File: src/rtl/pwm_gen_3ph.sv
// rtl/pwm_gen_3ph.sv - three-phase centre-aligned PWM with double-buffered duties; define DEADTIME_EN for dead-time insertion
module pwm_gen_3ph #(
    parameter int D_WIDTH  = 19,
    parameter int DT_WIDTH = 8
) (
    input  logic                clk,
    input  logic                rstb,
    input  logic                valid,
    output logic                ready,
    input  logic [D_WIDTH-1:0]  dutyA_in,
    input  logic [D_WIDTH-1:0]  dutyB_in,
    input  logic [D_WIDTH-1:0]  dutyC_in,
    input  logic [D_WIDTH-1:0]  periodTop,
    input  logic [DT_WIDTH-1:0] deadtime_in,
    output logic                pwmA_out,
    output logic                pwmA_n_out,
    output logic                pwmB_out,
    output logic                pwmB_n_out,
    output logic                pwmC_out,
    output logic                pwmC_n_out,
    output logic                period_start
);

    typedef enum logic {DIR_UP, DIR_DOWN} dir_t;

    dir_t                      dir, dir_nxt;
    logic [D_WIDTH-1:0]        cnt, cnt_nxt;
    logic [D_WIDTH-1:0]        period_act, p_eff;
    logic [2:0][D_WIDTH-1:0]   duty_in, duty_pend, duty_act, duty_eff;
    logic                      pend_full, pend_full_nxt;
    logic                      valley, en, accept, load;
    logic [2:0]                raw;
    logic [2:0]                hs, ls;

    // The period being entered at a valley uses the live periodTop, so the
    // enable decision, clamp and first compare all see the newly latched value.
    always_comb begin
        duty_in       = {dutyC_in, dutyB_in, dutyA_in};
        valley        = (cnt == '0);
        p_eff         = valley ? periodTop : period_act;
        en            = (p_eff >= D_WIDTH'(2));
        accept        = valid && ready;
        load          = valley && pend_full;
        pend_full_nxt = pend_full;
        if (load)
            pend_full_nxt = 1'b0;
        if (accept)
            pend_full_nxt = 1'b1;
        for (int i = 0; i < 3; i++) begin
            duty_eff[i] = duty_act[i];
            if (load)
                duty_eff[i] = (duty_pend[i] > p_eff) ? p_eff : duty_pend[i];
            // Falling half compares one count later so the pulse is exactly 2*duty cycles.
            raw[i] = en && ((duty_eff[i] == p_eff) || (cnt < duty_eff[i]) ||
                            (dir == DIR_DOWN && cnt == duty_eff[i] && duty_eff[i] != '0));
        end
        cnt_nxt = '0;
        dir_nxt = DIR_UP;
        if (en) begin
            if (valley) begin
                cnt_nxt = D_WIDTH'(1);
                dir_nxt = DIR_UP;
            end else if (dir == DIR_UP) begin
                if (cnt >= p_eff) begin
                    cnt_nxt = cnt - D_WIDTH'(1);
                    dir_nxt = DIR_DOWN;
                end else begin
                    cnt_nxt = cnt + D_WIDTH'(1);
                    dir_nxt = DIR_UP;
                end
            end else begin
                cnt_nxt = cnt - D_WIDTH'(1);
                dir_nxt = DIR_DOWN;
            end
        end
    end

    always_ff @(posedge clk) begin
        if (rstb) begin
            cnt          <= '0;
            dir          <= DIR_UP;
            period_act   <= '0;
            duty_pend    <= '0;
            duty_act     <= '0;
            pend_full    <= 1'b0;
            ready        <= 1'b0;
            period_start <= 1'b0;
        end else begin
            cnt          <= cnt_nxt;
            dir          <= dir_nxt;
            if (valley)
                period_act <= periodTop;
            if (accept)
                duty_pend <= duty_in;
            duty_act     <= duty_eff;
            pend_full    <= pend_full_nxt;
            ready        <= !pend_full_nxt;
            period_start <= valley && en;
        end
    end

`ifdef DEADTIME_EN
    logic [2:0]               raw_q;
    logic [2:0][DT_WIDTH-1:0] dt_cnt;

    // Any raw edge blanks both gates for deadtime_in cycles; a new edge restarts the blanking.
    always_ff @(posedge clk) begin
        if (rstb) begin
            raw_q  <= '0;
            dt_cnt <= '0;
            hs     <= '0;
            ls     <= '0;
        end else begin
            for (int i = 0; i < 3; i++) begin
                raw_q[i] <= raw[i];
                if (!en) begin
                    hs[i]     <= 1'b0;
                    ls[i]     <= 1'b0;
                    dt_cnt[i] <= '0;
                end else if (deadtime_in == '0) begin
                    hs[i]     <= raw[i];
                    ls[i]     <= !raw[i];
                    dt_cnt[i] <= '0;
                end else if (raw[i] != raw_q[i]) begin
                    hs[i]     <= 1'b0;
                    ls[i]     <= 1'b0;
                    dt_cnt[i] <= deadtime_in - DT_WIDTH'(1);
                end else if (dt_cnt[i] != '0) begin
                    hs[i]     <= 1'b0;
                    ls[i]     <= 1'b0;
                    dt_cnt[i] <= dt_cnt[i] - DT_WIDTH'(1);
                end else begin
                    hs[i]     <= raw[i];
                    ls[i]     <= !raw[i];
                end
            end
        end
    end
`else
    logic dt_unused;
    assign dt_unused = ^deadtime_in;

    always_ff @(posedge clk) begin
        if (rstb) begin
            hs <= '0;
            ls <= '0;
        end else begin
            hs <= raw;
            ls <= {3{en}} & ~raw;
        end
    end
`endif

    assign pwmA_out   = hs[0];
    assign pwmA_n_out = ls[0];
    assign pwmB_out   = hs[1];
    assign pwmB_n_out = ls[1];
    assign pwmC_out   = hs[2];
    assign pwmC_n_out = ls[2];

endmodule

File: config.mk
export PLATFORM = asap7
export DESIGN_NAME = pwm_gen_3ph
export DESIGN_NICKNAME = d
export VERILOG_FILES = /design/src/rtl/pwm_gen_3ph.sv
export SDC_FILE = /design/constraint.sdc
export NUM_CORES = 1
export LEC_CHECK = 0
export ABC_AREA = 1
export BUFFER_PORTS_ARGS = -buffer_cell BUFx2_ASAP7_75t_R
export CORE_MARGIN = 2
export CORE_UTILIZATION = 60
export CORNER = BC
export DETAILED_ROUTE_END_ITERATION = 8
export PLACE_DENSITY = 0.81
export SLEW_MARGIN = 40
export SYNTH_ARGS = -nofsm -noshare
export SYNTH_HDL_FRONTEND = slang
export SYNTH_SLANG_ARGS = --single-unit
export TNS_END_PERCENT = 50
File: constraint.sdc
# times in ps, capacitances in fF
create_clock -name clk -period 1170 [get_ports clk]
set_input_delay 175.5 -clock clk [delete_from_list [all_inputs] [get_ports clk]]
set_output_delay 175.5 -clock clk [all_outputs]
set_load 1 [all_outputs]
==> results of run 1 <==
[worst min path at each step]
stage / endpoint / slack, ps
global route: duty_act[34] / 57
global placement: duty_act[34] / 52
detailed placement: duty_act[34] / 53
finish: duty_act[34] / 54
CTS: duty_act[34] / 54
floorplan: pend_full / 49
[registers in the layout, summed over array words and instances, names as in the netlist, 3 cells and up]
register / count
hs: 3
duty_pend: 57
ls: 3
cnt: 19
period_act: 19
duty_act: 57
[synthesized netlist by cell type]
cell | n | share of area
OR3x1 | 5 | 0.0020
AND4x1 | 4 | 0.0018
OAI21x1 | 124 | 0.065
XOR2x1 | 1 | 0.00078
BUFx2 | 71 | 0.023
AOI211x1 | 5 | 0.0039
AO221x1 | 2 | 0.0013
AO22x1 | 5 | 0.0029
NAND3x1 | 54 | 0.039
INVx4 | 1 | 0.00039
DFFHQNx1 | 162 | 0.21
OR4x1 | 12 | 0.0055
OA211x2 | 59 | 0.031
OR2x2 | 4 | 0.0016
AND2x2 | 58 | 0.023
INVx1 | 220 | 0.043
BUFx3 | 10 | 0.0039
AO21x1 | 39 | 0.015
OR5x1 | 4 | 0.0021
XOR2x2 | 93 | 0.067
NAND2x1 | 326 | 0.13
AND3x1 | 28 | 0.011
NOR2x2 | 2 | 0.0013
OA21x2 | 11 | 0.0050
NOR3x1 | 12 | 0.0086
AOI22x1 | 1 | 0.00065
AOI21x1 | 262 | 0.14
INVx3 | 2 | 0.00065
MAJx2 | 8 | 0.0047
BUFx6f | 4 | 0.0026
NAND2x2 | 18 | 0.012
BUFx12f | 1 | 0.0012
NOR2x1 | 339 | 0.13
OAI22x1 | 20 | 0.013
BUFx4f | 3 | 0.0016
BUFx5 | 1 | 0.00052
[cell families (layout without fill, tap and decap cells)]
logic type | count (synthesis) | count (layout) | share of synthesized area
AND/OR/NAND/NOR | 866 | 866 | 0.366
buffers and inverters | 313 | 352 | 0.0769
adder cells (fa/ha/maj) | 8 | 8 | 0.00469
XOR/XNOR | 94 | 94 | 0.0674
flip-flops | 162 | 162 | 0.211
AO/OA/AOI/OAI | 528 | 528 | 0.274
[per-stage QoR]
stage	utilization	total power, mW	setup WS [ps]
6_report	0.648	0.756	449
4_1_cts	0.647	0.752	450
3_3_place_gp	0.628	0.514	450
3_5_place_dp	0.629	0.518	452
2_1_floorplan	-	0.484	639
5_1_grt	0.648	0.772	432
[routing by layer]
layer / global-route usage / vias to the layer above / wire (µm)
M3: 0.255 / 1084 / 2760
M2: 0.259 / 9100 / 1800
M4: 0.0312 / 141 / 633
M5: 0.0271 / 2 / 158
M6: 0 / 2 / 0
M1: - / 6438 / -
M7: 0 / - / 0
[cell type report]
type,instances,area [µm²]
Clock buffer,26,6.21
Multi-Input combinational cell,1496,160
Tap cell,140,4.08
Sequential cell,162,47.2
Inverter,223,9.87
Fill cell,1884,128
Clock inverter,3,0.219
Timing Repair Buffer,100,8.25
[critical path, delay by kind of cell, from the launching register on]
kind	cells	cell delay, ps
AO/OA/AOI/OAI	4	58
XOR/XNOR	1	36
buffers and inverters	4	149
flip-flops	1	67
AND/OR/NAND/NOR	17	355
[report_power, final]
part	total (mW)	switching, mW	internal, mW
clock network	0.240	0.0867	0.153
logic	0.273	0.173	0.100
registers	0.242	0.0155	0.227
total	0.756	0.275	0.480
[layout by cell type (no fill, tap or decap), types with 54 or more instances in the layout]
master,instances
OA211x2,59
AOI21x1,262
INVx1,219
OAI21x1,124
NAND2x1,325
NAND3x1,54
DFFHQNx1,162
AND2x2,58
XOR2x2,93
NOR2x1,338
BUFx2,87
==> metrics, run 1 <==
RSZ-0062 raised after global routing no; nets 2087; Seq/Total Area, Yosys 0.211; CTS tree built; Final Non-Filler Cells 2150; WHS Path Cells 3; fin crit period 721 ps; Mean Syn Cell Area 0.114 µm²; status completed; cell count after synthesis 1971; Starting Density 0.617; port buffer count 86; final WL 5350 µm; Max Slew Vio Count 0; Final setup viols 0; Worst-path clk slew 16 ps; CTS buffer count 17; DP Wirelength 4170 µm; postcts setup bufs 0; remaining global-route overflow 0; vias in the first global route 15200; Hold WC Path Type flop to flop; setup TNS 0 ps; detailed-route DRC error count 0; gpl congestion 0.629; Tcrit/Tclk final 0.616; # hold bufs at CTS 0; Worst Setup SP cnt[8]; die width 23.3 µm; Root Buffer BUFx4; RR Endpoint hs[1]; Max-Slew Margin vs Limit 0.323; Worst Setup End Kind flop; Syn Nets 2058; wire per inst 2.49 µm; initial detailed-routing violation count 399; Max Freq 1390 MHz; largest net degree at the start of global routing 71; Area growth, synth to finish 5.15%; post-route cell area 236 µm²; TritonRoute pass-1 iters 4; number of clock sinks 162; antenna viol nets, final 0; Post-DP Area 229 µm²; Ports 95; Setup crit start kind flop; Worst R2R Path Depth 26; worst hold slack 54.4 ps; Worst Skew 5.72 ps; areal power density over the cells 3210 nW/µm²; end of the critical path hs[1]; Global Route Usage Sum 0.119; CTS H-Tree Depth 4; full die area 544 µm²; Least-Margin Pin Slew 217 ps; final hold viol count 0; Post-Synthesis Cell Area 224 µm²; CP Class flop to flop; CTS max path bufs 2; CTS resizes 0; Yosys reg bits 162; Via-to-Cell Ratio 7.80; CP max stage cell DFFHQNx1; Ys Warns 1; most used cell, CP NAND2x1; Peak VDD IR 1.38 mV; Die Y 23.3 µm; std cell rows 70; first-pass GRT wire length 8180 µm; Core Footprint 363 µm²; Worst Hold Launch duty_act[34]; share of layout cells above drive strength 1 0.193; LEAKAGE 157 nW; synth unique cells 36; Inst Count DP 2119; WP data arrival 773 ps; crit-path max cell delay 67 ps; Worst EP required 1222 ps; Max FO, Critical Path 39; Clk Latency, worst-skew pair 67 ps; total number of vias 16800; RR Startpoint cnt[8]; max-cap violations 0; R2R setup slack 449 ps; antenna fix cells 0
Power figures use the tool's default switching activity.
==> run 2, diff against run 1 <==
==> constraint.sdc (replaced) <==
# times in ps, capacitances in fF
create_clock -name clk -period 710 [get_ports clk]
set_input_delay 106.5 -clock clk [delete_from_list [all_inputs] [get_ports clk]]
set_output_delay 106.5 -clock clk [all_outputs]
set_load 1 [all_outputs]
==> run 2 against run 1 <==
Cell area about the same. Hold slack got worse by 0.58 ps. Core utilization hardly changed. Combinational power rose by 66%. Non-clock buffer count up 6. Clock-buffer cell count shrank 1. Global-route usage is essentially flat. Via count rose by 0.18%. Critical path type unchanged. Critical endpoint unchanged. Largest power group unchanged.
==> metrics, run 2 (synthesis gave the netlist of run 1 again) <==
status completed; RSZ-0062 raised after global routing no; Final setup viols 0; first-pass GRT wire length 8150 µm; fill count 1934; initial detailed-routing violation count 330; postcts setup bufs 0; commonest non-fill, non-tap cell in the layout NOR2x1; CTS resizes 0; std cell rows 70; max-cap violations 0; Clk network pwr share 0.310; Power Total 1.23 mW; Starting Density 0.617; Clk Latency, worst-skew pair 67 ps; Worst Hold Launch duty_act[24]; total number of vias 16800; wire per inst 2.48 µm; antenna viol nets, final 0; Least-Margin Pin Slew 190 ps; Die Y 23.3 µm; most used cell, CP NAND2x1; Ports 95; Worst R2R Path Depth 25; Internal Pwr Total 0.769 mW; CP Class flop to flop; crit-path max cell delay 62 ps; Sequential Power Share 0.324; DP Wirelength 4240 µm; CP delay by family, top simple AND/OR/NAND/NOR gates; WP buf/inv 2; Setup crit start kind flop; Root Buffer BUFx4; vias in the first global route 15200; Max FO, Critical Path 18; Hold Path End duty_act[24]; largest registers duty_act x57, duty_pend x57; area of the multi-input gates 160 µm²; Hold WC Path Type flop to flop; nets 2093; Max Slew Vio Count 0; Peak VDD IR 2.12 mV; TritonRoute pass-1 iters 4; Reg area 47.2 µm²; Global Route Usage Sum 0.119; CTS H-Tree Depth 4; Via-to-Cell Ratio 7.78; post-route cell area 235 µm²; Worst Skew 5.59 ps; RR Startpoint cnt[0]; # hold bufs at CTS 0; WP data arrival 709 ps; number of clock sinks 162; CTS buffer count 17; Post-DP Area 229 µm²; Max Freq 1520 MHz; die width 23.3 µm; LEAKAGE 157 nW; gpl congestion 0.635; antenna fix cells 0; largest net degree at the start of global routing 81; Core Footprint 363 µm²; full die area 544 µm²; WHS Path Cells 3; RR Endpoint hs[1]; Worst EP required 762 ps; Worst Setup End Kind flop; CTS max path bufs 2; sw frac 0.376; R2R setup slack 53 ps; areal power density over the cells 5240 nW/µm²; setup TNS 0 ps; final hold viol count 0; Worst-path clk slew 14 ps; Tcrit/Tclk final 0.926; fin crit period 657 ps; CTS tree built; most frequent cells in the layout NOR2x1, NAND2x1, AOI21x1, INVx1, DFFHQNx1; CP max stage cell DFFHQNx1; Worst path depth 25; part of the power in combinational logic 0.366; Max-Slew Margin vs Limit 0.406; final WL 5340 µm; port buffer count 86; detailed-route DRC error count 0; remaining global-route overflow 0; Area growth, synth to finish 5.10%; share of layout cells above drive strength 1 0.196; Sw Pwr 0.465 mW
## run 2: cell count changes in the layout (fill, tap and decap cells not counted)
cell / change
BUFx6f: +6
BUFx3: +4
INVx6: +3
BUFx16f: -2
BUFx10: -1
BUFx12: -1
BUFx12f: -1
BUFx2: +1
BUFx24: -1
INVx3: -1
INVx5: +1
## run 2: metal layers
metal  vias up  track usage  wire length (µm)
M6           0            0                 0
M4         137       0.0292               623
M3        1102        0.256              2790
M2        9108        0.258              1780
M5           0       0.0270               157
M1        6451            -                 -
M7           -            0                 0
## run 2: final cells by class
class,count,area share
clock inverters,6,0.00254
multi-input cells,1496,0.678
inverters,223,0.0419
repair buffers,106,0.0355
flip-flops and latches,162,0.201
well taps,140,0.0173
clock buffers,25,0.0238
## run 2: stage by stage
step                hold slack [ps]  std cells  setup slack (ps)   util
finish                         53.9       2158              52.7  0.648
floorplan                      49.0       1971               221      -
global placement               52.4       2127              70.8  0.631
detailed placement             53.5       2127              64.3  0.631
global route                   55.5       2158              34.3  0.648
CTS                            53.8       2158              66.4  0.648
## run 2: how the worst max path moves through the flow
stage / startpoint / to / slack [ps]
detailed placement: cnt[0] / hs[0] / 64
global placement: cnt[0] / hs[0] / 71
CTS: cnt[0] / ls[0] / 66
floorplan: cnt[0] / hs[0] / 221
global route: cnt[0] / hs[1] / 34
finish: cnt[0] / hs[1] / 53
## run 2: power by group through the flow
stage	Clock (mW)	Combinational, mW	Sequential [mW]
after floorplan	0	0.394	0.403
final	0.383	0.452	0.399
after CTS	0.383	0.448	0.400
after global placement	0	0.441	0.410
after detailed placement	0	0.446	0.411
after global routing	0.393	0.467	0.400
## run 2: tightest hold or removal path, cell delays in order, from the launching register on
cell	delay, ps
DFFHQNx1	36
NOR2x1	11
AOI21x1	10
NOR2x1	7
